## config.mk

```make
export PLATFORM = ihp-sg13g2
export DESIGN_NAME = mem_port_arbiter
export DESIGN_NICKNAME = d
export VERILOG_FILES = /design/src/rtl/mem_port_arbiter.sv
export SDC_FILE = /design/constraint.sdc
export NUM_CORES = 1
export LEC_CHECK = 0
export ABC_AREA = 1
export BUFFER_PORTS_ARGS = -buffer_cell sg13g2_buf_2
export CAP_MARGIN = 20
export CORE_ASPECT_RATIO = 0.8
export CORE_MARGIN = 30
export CORE_UTILIZATION = 37
export DETAILED_ROUTE_END_ITERATION = 6
export PLACE_DENSITY = 0.72
export SETUP_SLACK_MARGIN = 0.1
export SLEW_MARGIN = 10
export SYNTH_ARGS = -nofsm -noshare
export SYNTH_HDL_FRONTEND = slang
export SYNTH_SLANG_ARGS = --single-unit
```

## constraint.sdc

```tcl
create_clock -name clk -period 3.8 [get_ports clk]
set_input_delay 0.76 -clock clk [delete_from_list [all_inputs] [get_ports clk]]
set_output_delay 0.76 -clock clk [all_outputs]
set_load 0.01 [all_outputs]
```

## src/rtl/mem_port_arbiter.sv

```systemverilog
// mem_port_arbiter
// Shares one synchronous memory port between the instruction-fetch path (if_*) and the
// load/store path (ls_*). One transaction is in flight at a time. Simultaneous requests
// are resolved round-robin against the last owner. Read data returns MEM_LAT cycles
// after the mem_en cycle and is handed back to the owning requester with a one-cycle
// rvalid pulse.
//
// Ports:
//   clk, rst               clock; asynchronous active-high reset
//   if_req/if_addr         fetch request (read only), held until if_gnt
//   if_gnt/if_rvalid       one-cycle pulses: issued / if_rdata valid
//   if_rdata               last fetch read data
//   ls_req/ls_we/ls_addr/ls_wdata  load/store request, held until ls_gnt
//   ls_gnt/ls_rvalid       one-cycle pulses: issued / ls_rdata valid (loads only)
//   ls_rdata               last load data
//   mem_en/mem_we/mem_addr/mem_wdata  memory request (registered)
//   mem_rdata              memory read data
//   busy                   arbiter is not idle
module mem_port_arbiter #(
   parameter int unsigned ADDR_W  = 32,
   parameter int unsigned DATA_W  = 32,
   parameter int unsigned MEM_LAT = 1
) (
   input  logic              clk,
   input  logic              rst,
   input  logic              if_req,
   input  logic [ADDR_W-1:0] if_addr,
   output logic              if_gnt,
   output logic              if_rvalid,
   output logic [DATA_W-1:0] if_rdata,
   input  logic              ls_req,
   input  logic              ls_we,
   input  logic [ADDR_W-1:0] ls_addr,
   input  logic [DATA_W-1:0] ls_wdata,
   output logic              ls_gnt,
   output logic              ls_rvalid,
   output logic [DATA_W-1:0] ls_rdata,
   output logic              mem_en,
   output logic              mem_we,
   output logic [ADDR_W-1:0] mem_addr,
   output logic [DATA_W-1:0] mem_wdata,
   input  logic [DATA_W-1:0] mem_rdata,
   output logic              busy
);

   typedef enum logic [1:0] {StIdle, StIssue, StWait, StResp} state_e;

   localparam logic       OwnIf  = 1'b0;
   localparam logic       OwnLs  = 1'b1;
   localparam logic [3:0] LatCnt = 4'(MEM_LAT);

   state_e            state_q, state_d;
   logic              owner_q, owner_d;
   logic              last_owner_q, last_owner_d;
   logic              we_q, we_d;
   logic [3:0]        cnt_q, cnt_d;
   logic              sel;

   logic              if_gnt_d, ls_gnt_d, if_rvalid_d, ls_rvalid_d, mem_en_d, mem_we_d;
   logic [DATA_W-1:0] if_rdata_d, ls_rdata_d, mem_wdata_d;
   logic [ADDR_W-1:0] mem_addr_d;

   // Outputs are registered, so they are computed from the state being entered.
   always_comb begin
      state_d      = state_q;
      owner_d      = owner_q;
      last_owner_d = last_owner_q;
      we_d         = we_q;
      cnt_d        = cnt_q;
      if_gnt_d     = 1'b0;
      ls_gnt_d     = 1'b0;
      if_rvalid_d  = 1'b0;
      ls_rvalid_d  = 1'b0;
      mem_en_d     = 1'b0;
      mem_we_d     = 1'b0;
      mem_addr_d   = mem_addr;
      mem_wdata_d  = mem_wdata;
      if_rdata_d   = if_rdata;
      ls_rdata_d   = ls_rdata;
      // Contention goes to whoever did not own the port last.
      sel          = (if_req && ls_req) ? ~last_owner_q : ls_req;

      unique case (state_q)
         StIdle: begin
            if (if_req || ls_req) begin
               owner_d  = sel;
               state_d  = StIssue;
               mem_en_d = 1'b1;
               if (sel == OwnLs) begin
                  we_d        = ls_we;
                  mem_we_d    = ls_we;
                  mem_addr_d  = ls_addr;
                  mem_wdata_d = ls_wdata;
                  ls_gnt_d    = 1'b1;
               end else begin
                  we_d        = 1'b0;
                  mem_addr_d  = if_addr;
                  if_gnt_d    = 1'b1;
               end
            end
         end
         StIssue: begin
            last_owner_d = owner_q;
            if (we_q) begin
               state_d = StIdle;
            end else begin
               state_d = StWait;
               cnt_d   = 4'd1;
            end
         end
         StWait: begin
            if (cnt_q == LatCnt) begin
               state_d = StResp;
               if (owner_q == OwnLs) begin
                  ls_rdata_d  = mem_rdata;
                  ls_rvalid_d = 1'b1;
               end else begin
                  if_rdata_d  = mem_rdata;
                  if_rvalid_d = 1'b1;
               end
            end else begin
               cnt_d = cnt_q + 4'd1;
            end
         end
         StResp: begin
            state_d = StIdle;
         end
         default: begin
            state_d = StIdle;
         end
      endcase
   end

   always_ff @(posedge clk or posedge rst) begin
      if (rst) begin
         state_q      <= StIdle;
         owner_q      <= OwnIf;
         last_owner_q <= OwnLs;
         we_q         <= 1'b0;
         cnt_q        <= 4'd0;
         if_gnt       <= 1'b0;
         ls_gnt       <= 1'b0;
         if_rvalid    <= 1'b0;
         ls_rvalid    <= 1'b0;
         if_rdata     <= '0;
         ls_rdata     <= '0;
         mem_en       <= 1'b0;
         mem_we       <= 1'b0;
         mem_addr     <= '0;
         mem_wdata    <= '0;
      end else begin
         state_q      <= state_d;
         owner_q      <= owner_d;
         last_owner_q <= last_owner_d;
         we_q         <= we_d;
         cnt_q        <= cnt_d;
         if_gnt       <= if_gnt_d;
         ls_gnt       <= ls_gnt_d;
         if_rvalid    <= if_rvalid_d;
         ls_rvalid    <= ls_rvalid_d;
         if_rdata     <= if_rdata_d;
         ls_rdata     <= ls_rdata_d;
         mem_en       <= mem_en_d;
         mem_we       <= mem_we_d;
         mem_addr     <= mem_addr_d;
         mem_wdata    <= mem_wdata_d;
      end
   end

   assign busy = (state_q != StIdle);

endmodule

```

==> results of run 1 <==
cells in the mapped netlist:
cell        n
a21oi_2     1
buf_1      10
buf_16      2
buf_2      11
buf_4      11
buf_8      21
dfrbpq_1  143
inv_1      45
inv_2       3
inv_8       1
nand2_1   209
nand2_2     6
nand2b_1    1
nand3_1   101
nand3b_1    2
nand4_1    64
nor2_1      6
nor2_2      4
nor3_1      1
o21ai_1    36
xnor2_1     1
flip-flops by register name, indices dropped and copies added, names as in the netlist:
signal        cells
cnt_q             4
if_gnt            1
if_rdata         32
if_rvalid         1
last_owner_q      1
ls_gnt            1
ls_rdata         32
ls_rvalid         1
mem_addr         32
mem_en            1
mem_wdata        32
mem_we            1
owner_q           1
state_q           2
we_q              1
final timing paths:
kind,to,slack (ns),from
worst max-delay path,busy,1.86,state_q[0]$_DFFE_PP0P_
worst min-delay path,if_rdata[7]$_DFFE_PP0P_,0.28,if_rdata[7]$_DFFE_PP0P_
worst max register to register,mem_addr[0]$_DFFE_PP0P_,2.17,state_q[0]$_DFFE_PP0P_
worst min register to register,if_rdata[7]$_DFFE_PP0P_,0.28,if_rdata[7]$_DFFE_PP0P_
max in group asynchronous,ls_gnt$_DFF_PP0_,2.26,rst
min in group asynchronous,if_rdata[22]$_DFFE_PP0P_,0.72,rst
routing by layer:
layer   up-vias  track usage (%)
Metal1     3099                -
Metal2     2701             17.1
Metal3       66             12.4
Metal4        0           0.0604
Metal5        -                0
metrics by stage:
stage | util [%] | hold WS, ns | instance area (um^2) | total power, uW
floorplan | - | 0.265 | 11900 | 4480
global placement | 44.3 | 0.275 | 14100 | 5170
detailed placement | 44.3 | 0.279 | 14100 | 5220
CTS | 49.3 | 0.287 | 15700 | 7030
global route | 49.3 | 0.297 | 15700 | 7360
finish | 49.3 | 0.282 | 15700 | 6950
cell type report:
cell class / instances / area (um^2) / share of cell area [%]
clock buffers: 49 / 1500 / 9.61
clock inverters: 15 / 81.6 / 0.521
inverters: 49 / 285 / 1.82
multi-input cells: 432 / 3680 / 23.5
flip-flops and latches: 143 / 7010 / 44.7
repair buffers: 360 / 3100 / 19.8
tightest hold or removal path, delay by kind of cell (launching register included):
family,cells,cell delay [ns]
and+or+nand+nor,2,0.08
DFF,1,0.17
placed cells by master, fill, tap and decap left out, drive strengths merged:
| cell | n |
|---|---|
| buf | 409 |
| nand2 | 215 |
| dfrbpq | 143 |
| nand3 | 101 |
| nand4 | 64 |
| inv | 64 |
| o21ai | 36 |
| nor2 | 10 |
| nand3b | 2 |
| a21oi | 1 |
| xnor2 | 1 |
| nand2b | 1 |
| nor3 | 1 |
power breakdown:
group,switching (uW),internal [uW]
Sequential,238,3030
Combinational,1150,742
Clock,529,1260
Total,1920,5030
cell families (layout without fill, tap and decap cells):
logic type / after synthesis / in the layout / synth area share, %
DFF: 143 / 143 / 58.9
AOI/OAI and AO/OA: 37 / 37 / 2.87
buffers and inverters: 104 / 473 / 10.1
and+or+nand+nor: 394 / 394 / 28.0
xor gates and xnor gates: 1 / 1 / 0.122
==> results.md, run 1 <==
- Status: finished, violations left
- Failing checks: fanout limit
- Register area share after synthesis: between 50% and 60%
- Final worst-path cycle share: 51.1%
- Slew Limit Fails: 0
- Hold Path Cell Cnt: 2
- Max-fanout violation count: 1
- Required time of the critical path: 3.04 ns
- Syn Std Cell Area: 11900 um^2
- Final setup violation count: 0
- Via-per-instance ratio: 5.60
- IO Pins: approximately 270
- Root buffer cell: buf_8
- Final Skew: 0.00381 ns
- Yosys warns: 1
- Relative max-transition margin: 88.3%
- # Taps: 0
- Synthesized flop and latch total: 143
- MaxCap Viol Count: 0
- Share of cells above drive strength 1: 31.7%
- Critical path type: reg -> out
- Antenna violations before repair: 0
- TritonCTS clock tree: built
- CP Buf/Inv Count: 3
- Fillers: around 1900
- CTS sink cnt: 143
- Gr ovfl total: 0
- GRT Overall Usage: 7.25%
- Vias in the first global route: approximately 6200
- Setup WS pre-CTS: 1.71 ns
- Type of the tightest min-delay check: reg -> reg
- Pwr/cell area: 444 nW/um^2
- Synthesized instance count: 679
- Fin. Hold Viols: 0
- Largest net degree at the start of global routing: 17
- Drt drc: 0
- CTS max path bufs: 3
- Worst-path cell chain: nor2_2, buf_1, inv_2, buf_2
- Post-synth cell types: 21
- Final std cells w/o fill: 1048
- Slowest stage delay, CP: 0.26 ns
- Setup TNS: 0 ns
- Starting Density: 37.4%
- Vias: 5866
- Row cnt: 42
- Net Count, Synth: 812
- Iter 0 DRT Violations: 238
- Die W: roughly 260 um
- Total CTS buffers: 49
- CORE AREA: 31800 um^2
- Cts hold-fix bufs: 0
- Startpoint type of the worst setup path: flip-flop
- WL final: roughly 32000 um
- Top sig layer: Metal4
- Crit-path max FO: 8
- Kind of cell adding the most delay to the critical path: buffers and inverters
- Die ar.: 57400 um^2
- First-pass GRT wire length: 46700 um
- GPL Wtd Cong: roughly 0.60
- Antenna Violating Nets Remaining: 0
- Metal2 wire length: approximately 17000 um
- Post-synth top area cell: dfrbpq_1
- Slew of the pin with the lowest slew margin: 0.293 ns
- Syn_area_per_cell: approximately 18 um^2
- Fmax: 515 MHz
- First-pass DRT Iterations: 4
- Die Span Y: around 220 um
- CP Capture Type: output pin
- Antenna Cells: 0
- Placed cell count: 984
- Final net count: 1168
- CTS resizes: 0
- Top cells by area, synth: dfrbpq_1 59%, nand2_1 13%, nand3_1 7.7%
- Worst Setup Slack, final: 1.86 ns
- Post-DP HPWL: approximately 26000 um
- Clock transition at path regs: 0.03 ns
- Setup bufs post-CTS: 0
- Peak VDD IR: 12.8 mV
- Minimum clock period: 1.94 ns
- Levels on crit path: 4
- Routed wl Metal4: 319 um
- I/O Buffers: 267
- Routed len/inst: 30.5 um
- Share of the synthesized area in the top cell type: 58.9%
- CP max stage cell: buf_1
- RSZ-0062 raised after global routing: false
- H-tree lvl count: 5
- Pleak: roughly 1.1 uW
- Reg2reg path depth: 8
- Area Growth Syn to Fin: 31.7%
- CP Data Arrival Time: between 1 and 1.5 ns
- Metal3 wire len: 14900 um
- Worst-Skew Late Latency: 0.36 ns
Note: power is estimated with default switching activity, not from simulation.
==> run 2: changes to the inputs <==
Clock period 3.8 ns to 1.9 ns, I/O delays scaled along.
==> run 2 against run 1 <==
The flow still finishes with violations (fanout limit). Clock skew is 0.0054 ns higher. Non-clock buffer count is 8 higher. Cell count is 0.76% higher. Highest routed layer unchanged.
==> results.md, run 2 (synthesized netlist as in run 1, its figures left out) <==
- Placed cell count: 992 (+0.81%)
- Gr ovfl total: 0 (unchanged)
- Antenna Violating Nets Remaining: 0 (unchanged)
- Required time of the critical path: 2.14 ns (-0.90 ns)
- Final setup violation count: 0 (unchanged)
- Fmax: 755 MHz
- Relative max-transition margin: 85.4% (-2.9 points)
- CORE AREA: 31800 um^2 (unchanged)
- Commonest non-fill, non-tap cell in the layout: buf_2
- CTS resizes: 0 (unchanged)
- Status: finished, violations left
- Reg2Reg Capture Point: ls_rdata[16]$_DFFE_PP0P_
- Root buffer cell: buf_8
- Setup bufs post-CTS: 0 (unchanged)
- Fillers: 1853 (+0.16%)
- CP max stage cell: dfrbpq_1
- Final Skew: 0.00924 ns (+0.00543 ns)
- Pwr/cell area: 887 nW/um^2 (+100%)
- Failing checks: fanout limit
- Metal3 wire len: 15400 um (+3.4%)
- Worst r2r src: cnt_q[0]$_DFFE_PP0P_
- WL final: 32600 um (+2.0%)
- Max-fanout violation count: 1 (unchanged)
- Metal2 wire length: 16700 um (+0.21%)
- Minimum clock period: around 1.3 ns
- Iter 0 DRT Violations: 279 (+17%)
- Antenna violations before repair: 0 (unchanged)
- Final net count: 1176 (+0.68%)
- Hold Path Cell Cnt: 3 (+1)
- CP Capture Type: flip-flop
- I/O Buffers: 267 (unchanged)
- Die Span Y: 220 um (unchanged)
- Top cell by count, worst path: buf_1
- Slew Limit Fails: 0 (unchanged)
- Row cnt: 42 (unchanged)
- Area Growth Syn to Fin: 32.4%
- Largest net degree at the start of global routing: 17 (unchanged)
- Die W: 260 um (unchanged)
- Multi-input logic area: 3680 um^2 (unchanged)
- Hold wc startpoint: ls_wdata[4]
- MaxCap Viol Count: 0 (unchanged)
- Final std cells w/o fill: 1056 (+0.76%)
- Setup TNS: 0 ns (unchanged)
- Comb power frac: 27.3% (about the same)
- H-tree lvl count: 5 (unchanged)
- Type of the tightest min-delay check: in -> reg
- Final worst-path cycle share: 69.7%
- Clock transition at path regs: 0.03 ns (about the same)
- Worst-Skew Late Latency: 0.37 ns (about the same)
- Routed wl Metal4: 423 um (+33%)
- CTS max path bufs: 3 (unchanged)
- R2R setup slack: 0.58 ns (-1.59 ns)
- GPL Wtd Cong: 0.605 (+0.35%)
- TritonCTS clock tree: built
- Slew of the pin with the lowest slew margin: 0.366 ns (+0.0732 ns)
- Sw Share: 27.7% (+0.12 points)
- First-pass DRT Iterations: 4 (unchanged)
- Antenna Cells: 0 (unchanged)
- Via-per-instance ratio: 5.60 (about the same)
- CP Buf/Inv Count: 3 (unchanged)
- Drt drc: 0 (unchanged)
- IO Pins: 268 (unchanged)
- Crit-path max FO: 8 (unchanged)
- Vias: 5910 (+0.75%)
- Slowest stage delay, CP: 0.24 ns (-0.02 ns)
- Clock network fraction of total power: 25.7% (about the same)
- Most frequent cells in the layout: 275 x buf_2, 209 x nand2_1, 143 x dfrbpq_1
- Post-DP HPWL: 26700 um (+1.2%)
- Starting Density: 37.4% (unchanged)
- Int Power: 10100 uW (+100%)
- Reg2reg path depth: 7 (-1)
- Fin. Hold Viols: 0 (unchanged)
- Share of cells above drive strength 1: 32.3% (+0.61 points)
- Vias in the first global route: 6314 (+1.2%)
- Switch Pwr: 3860 uW (+100%)
- Peak VDD IR: 23.8 mV (+86%)
- Worst Setup Slack, final: 0.575 ns (-1.28 ns)
- Routed len/inst: 30.9 um (+1.2%)
- # Taps: 0 (unchanged)
- Kind of cell adding the most delay to the critical path: buffers and inverters
- Pleak: 1.11 uW (-0.48%)
- Hold endpoint: mem_wdata[4]$_DFFE_PP0P_
- Critical path type: reg -> reg
- Worst-path cell chain: nand2_1, nor2_2, buf_1, buf_1, buf_1, nand4_1, nand2_1
- Core Util, Final: 49.5% (+0.26 points)
- RSZ-0062 raised after global routing: false
- First-pass GRT wire length: 47300 um (+1.3%)
- Startpoint type of the worst setup path: flip-flop
- GRT Overall Usage: 7.40% (+0.15 points)
- Register area: 7010 um^2 (unchanged)
- CP Data Arrival Time: 1.57 ns (+0.39 ns)
- CTS sink cnt: 143 (unchanged)
- Register share of total power: 47.0% (about the same)
- Total CTS buffers: 49 (unchanged)
- Setup WS pre-CTS: 0.456 ns (-1.26 ns)
- Cts hold-fix bufs: 0 (unchanged)
- Die ar.: 57400 um^2 (unchanged)
## run 2: changes by cell type in the layout (fill, tap and decap cells not counted)
| cell | change |
|---|---|
| buf_2 | +7 |
| buf_4 | +1 |
| inv_4 | +1 |
| inv_1 | -1 |
## run 2: how the worst max path moves through the flow
stage	startpoint	endpoint	cells past startpoint
6_report	cnt_q[0]$_DFFE_PP0P_	ls_rdata[16]$_DFFE_PP0P_	7
5_1_grt	cnt_q[0]$_DFFE_PP0P_	if_rdata[13]$_DFFE_PP0P_	7
4_1_cts	cnt_q[0]$_DFFE_PP0P_	ls_rdata[16]$_DFFE_PP0P_	7
3_5_place_dp	ls_req	mem_wdata[9]$_DFFE_PP0P_	7
3_3_place_gp	ls_req	mem_wdata[17]$_DFFE_PP0P_	7
2_1_floorplan	rst	cnt_q[0]$_DFFE_PP0P_	1
## run 2: metrics by stage
stage	power (uW)	cell area, um^2	hold WS, ns
floorplan	8920	11900	0.265
global placement	10400	14200	0.275
detailed placement	10500	14200	0.279
CTS	14100	15700	0.165
global route	14800	15700	0.155
finish	14000	15700	0.188
## run 2: area by class of cell
type                       instances  share of cell area (%)
sequential                       143                    44.5
multi-input combinational        432                    23.4
timing repair buffer             368                    20.2
clock buffer                      49                    9.56
inverter                          49                    1.84
clock inverter                    15                   0.519
## run 2: power by group through the flow
stage / registers, uW / clock network (uW) / logic [uW]
global route: 6680 / 3800 / 4280
floorplan: 6760 / 0 / 2160
global placement: 6570 / 0 / 3810
CTS: 6570 / 3640 / 3890
detailed placement: 6590 / 0 / 3880
finish: 6550 / 3590 / 3810
## run 2: metal layers
layer	share of wire, %	global-route usage (%)	vias up
Metal3	47	12.7	86
Metal4	1.3	0	0
Metal5	0	0	-
Metal1	-	-	3112
Metal2	51	17.4	2712
## run 2: tightest hold or removal path, delay by kind of cell
kind,cells,cell delay [ns]
AOI/OAI and AO/OA,1,0.05
buffers and inverters,2,0.09
==> run 3: changes to the inputs <==
Settings changed: ABC_AREA 1 to 0, PLACE_DENSITY 0.72 to 0.75.
Clock period 1.9 ns to 1.15 ns, I/O delays scaled along.
==> run 3 against run 2 <==
The flow still finishes with violations (fanout limit). Via count shrank 13%. Largest cell class unchanged. Critical path depth is the same. Global-route usage shrank 0.35 points. Combinational power grew 70%. Utilization grew 4.7 points. First-iteration DRC count grew 23%. Sequential power grew 65%. Largest power group unchanged. Clock power grew 66%. Clock-buffer cell count is the same. Non-clock buffer count grew 13. Area after synthesis shrank 7.4%. Cell count shrank 18%.
==> results.md, run 3 <==
- Status: finished, violations left
- Failing checks: fanout limit
- First-pass DRT Iterations: 6 (+2)
- Iter 0 DRT Violations: 343 (+23%)
- H-tree lvl count: 5 (unchanged)
- Critical path type: reg -> reg
- CTS max path bufs: 3 (unchanged)
- Startpoint type of the worst setup path: flip-flop
- Vias in the first global route: 5309 (-16%)
- CP Capture Type: flip-flop
- R2R setup slack: 0.07 ns (-0.50 ns)
- TritonCTS clock tree: built
- Type of the tightest min-delay check: in -> reg
- Max-fanout violation count: 1 (unchanged)
- Relative max-transition margin: 91.5% (+6.1 points)
- Total power: 23300 uW (+67%)
- Drt drc: 0 (unchanged)
- Post-synth top area cell: dfrbpq_1
- Reg2Reg Capture Point: mem_wdata[26]$_DFFE_PP0P_
- Post-DP HPWL: 24300 um (-9.2%)
- Worst-Skew Late Latency: 0.37 ns (about the same)
- Share of the synthesized area in the top cell type: 63.7% (+4.7 points)
- Syn_area_per_cell: 23.9 um^2 (+37%)
- Die W: 253 um (-2.9%)
- Row cnt: 40 (-4.8%)
- Fin. Hold Viols: 0 (unchanged)
- Syn Std Cell Area: 11000 um^2 (-7.4%)
- Final setup violation count: 0 (unchanged)
- Hold wc startpoint: ls_wdata[22]
- Routed len/inst: 35.4 um (+15%)
- Gr ovfl total: 0 (unchanged)
- Slew of the pin with the lowest slew margin: 0.213 ns (-0.153 ns)
- Starting Density: 37.8% (+0.40 points)
- Crit-path max FO: 8 (unchanged)
- CP Data Arrival Time: 1.33 ns (-0.24 ns)
- RSZ-0062 raised after global routing: true
- Antenna Violating Nets Remaining: 0 (unchanged)
- Vias: 5142 (-13%)
- Post-synth cell types: 26 (+24%)
- Final net count: 983 (-16%)
- Die Span Y: 214 um (-2.8%)
- MaxCap Viol Count: 0 (unchanged)
- Most frequent cells in the layout: 289 x buf_2, 141 x dfrbpq_1, 99 x mux2_1
- CORE AREA: 29100 um^2 (-8.4%)
- Hold endpoint: mem_wdata[22]$_DFFE_PP0P_
- Commonest non-fill, non-tap cell in the layout: buf_2
- WL final: 30500 um (-6.4%)
- Pwr/cell area: 1480 nW/um^2 (+66%)
- Total CTS buffers: 49 (unchanged)
- Fmax: 929 MHz (+23%)
- Reg2reg path depth: 7 (unchanged)
- Pleak: 0.975 uW (-12%)
- Antenna Cells: 0 (unchanged)
- Setup TNS: 0 ns (unchanged)
- Synth Flop Type: dfrbpq_1
- Worst r2r src: state_q[1]$_DFFE_PP0P_
- Final worst-path cycle share: 93.7% (+24 points)
- Synthesized instance count: 460 (-32%)
- Most common cell in the netlist: dfrbpq_1
- Required time of the critical path: 1.40 ns (-0.74 ns)
- Final Skew: 0.0138 ns (+0.00459 ns)
- Root buffer cell: buf_8
- Antenna violations before repair: 0 (unchanged)
- Register area share after synthesis: 63.7% (+4.7 points)
- Peak VDD IR: 16.5 mV (-30%)
- Net Count, Synth: 593 (-27%)
- Hold Path Cell Cnt: 2 (-1)
- Clock transition at path regs: 0.03 ns (about the same)
- CTS sink cnt: 143 (unchanged)
- Synthesized flop and latch total: 143 (unchanged)
- Most frequent cells after synthesis: 143 x dfrbpq_1, 99 x mux2_1, 65 x nand4_1
- GRT Overall Usage: 7.04% (-0.35 points)
- Top cells by area, synth: dfrbpq_1 64%, mux2_1 16%, nand4_1 6.4%
- Slew Limit Fails: 0 (unchanged)
- Minimum clock period: 1.08 ns (-0.248 ns)
- Largest net degree at the start of global routing: 17 (unchanged)
- Via-per-instance ratio: 5.96 (+6.5%)
- Share of cells above drive strength 1: 43.1% (+11 points)
- I/O Buffers: 267 (unchanged)
- First-pass GRT wire length: 42100 um (-11%)
- IO Pins: 268 (unchanged)
- Die ar.: 54200 um^2 (-5.6%)
- Yosys warns: 1 (unchanged)
- # Taps: 0 (unchanged)
- Area Growth Syn to Fin: 43.3%
- GPL Wtd Cong: 0.593 (-1.9%)
[run 3: changes by cell type in the layout (fill, tap and decap cells not counted), sizes merged, moves of 2 or more]
cell	before	now
nand3b	2	0
buf	417	428
dlygate4sd3	0	2
and2	0	3
inv	64	27
nand2	215	2
nor2b	0	4
nor2	10	5
a221oi	0	2
nand2b	1	3
o21ai	36	39
mux2	0	99
nand3	101	34
[run 3: worst max path at each step]
stage	start	to	cells after the start
global placement	if_req	mem_addr[1]$_DFFE_PP0P_	6
CTS	state_q[1]$_DFFE_PP0P_	busy	4
floorplan	if_req	mem_wdata[10]$_DFFE_PP0P_	8
finish	state_q[1]$_DFFE_PP0P_	mem_wdata[26]$_DFFE_PP0P_	7
detailed placement	state_q[1]$_DFFE_PP0P_	if_rdata[6]$_DFFE_PP0P_	5
global route	state_q[1]$_DFFE_PP0P_	mem_wdata[3]$_DFFE_PP0P_	7
[run 3: area by class of cell]
class	instances	area, um^2
inverter	12	88.9
clock buffer	49	1500
fill	1533	13300
multi-input combinational	263	3430
clock inverter	15	81.6
sequential	143	7010
timing repair buffer	381	3660
[run 3: critical path, cell delays in order (launching register included)]
cell and delay (ns):
dfrbpq_2 0.19, nor2_2 0.08, buf_1 0.13, nand3_1 0.10
buf_4 0.10, inv_4 0.04, buf_4 0.13, mux2_1 0.18
[run 3: per-stage QoR]
stage               hold slack (ns)  cells  utilization, %  setup WS, ns  instance area [um^2]
detailed placement            0.302    781            47.3        0.0363                 13800
floorplan                     0.293    460               -         0.135                 11000
CTS                          0.0173    850            53.2        0.0613                 15500
global placement              0.289    781            47.3        0.0732                 13800
finish                       0.0471    863            54.2        0.0730                 15800
global route               -0.00635    863            54.2        0.0356                 15800
[run 3: kinds of logic (layout without fill, tap and decap cells)]
kind of cell | after synthesis | count (layout) | synth area share [%]
buffers and inverters | 54 | 457 | 5.26
AOI/OAI and AO/OA | 44 | 44 | 3.77
muxes | 99 | 99 | 16.3
DFF | 143 | 143 | 63.7
and+or+nand+nor | 120 | 120 | 11.0
[run 3: routing by layer]
layer	vias to the layer above	track usage, %	wire length [um]	share of wire, %
Metal5	-	0	11	0.036
Metal4	6	0.210	902	3.0
Metal3	135	11.3	13500	44
Metal2	2399	17.4	16100	53
Metal1	2602	-	-	-
[run 3: repair_timing]
action,in CTS,in global routing
setup endpoints to repair,82,107
pin swaps,2,2
gates resized for setup,20,26
hold buffers,0,2
setup buffers,5,11
hold endpoints to repair,0,2
[run 3: power by group]
group	total (uW)	switching [uW]	internal, uW
Sequential	10800	824	10000
Clock	5960	1800	4160
Combinational	6480	3010	3480
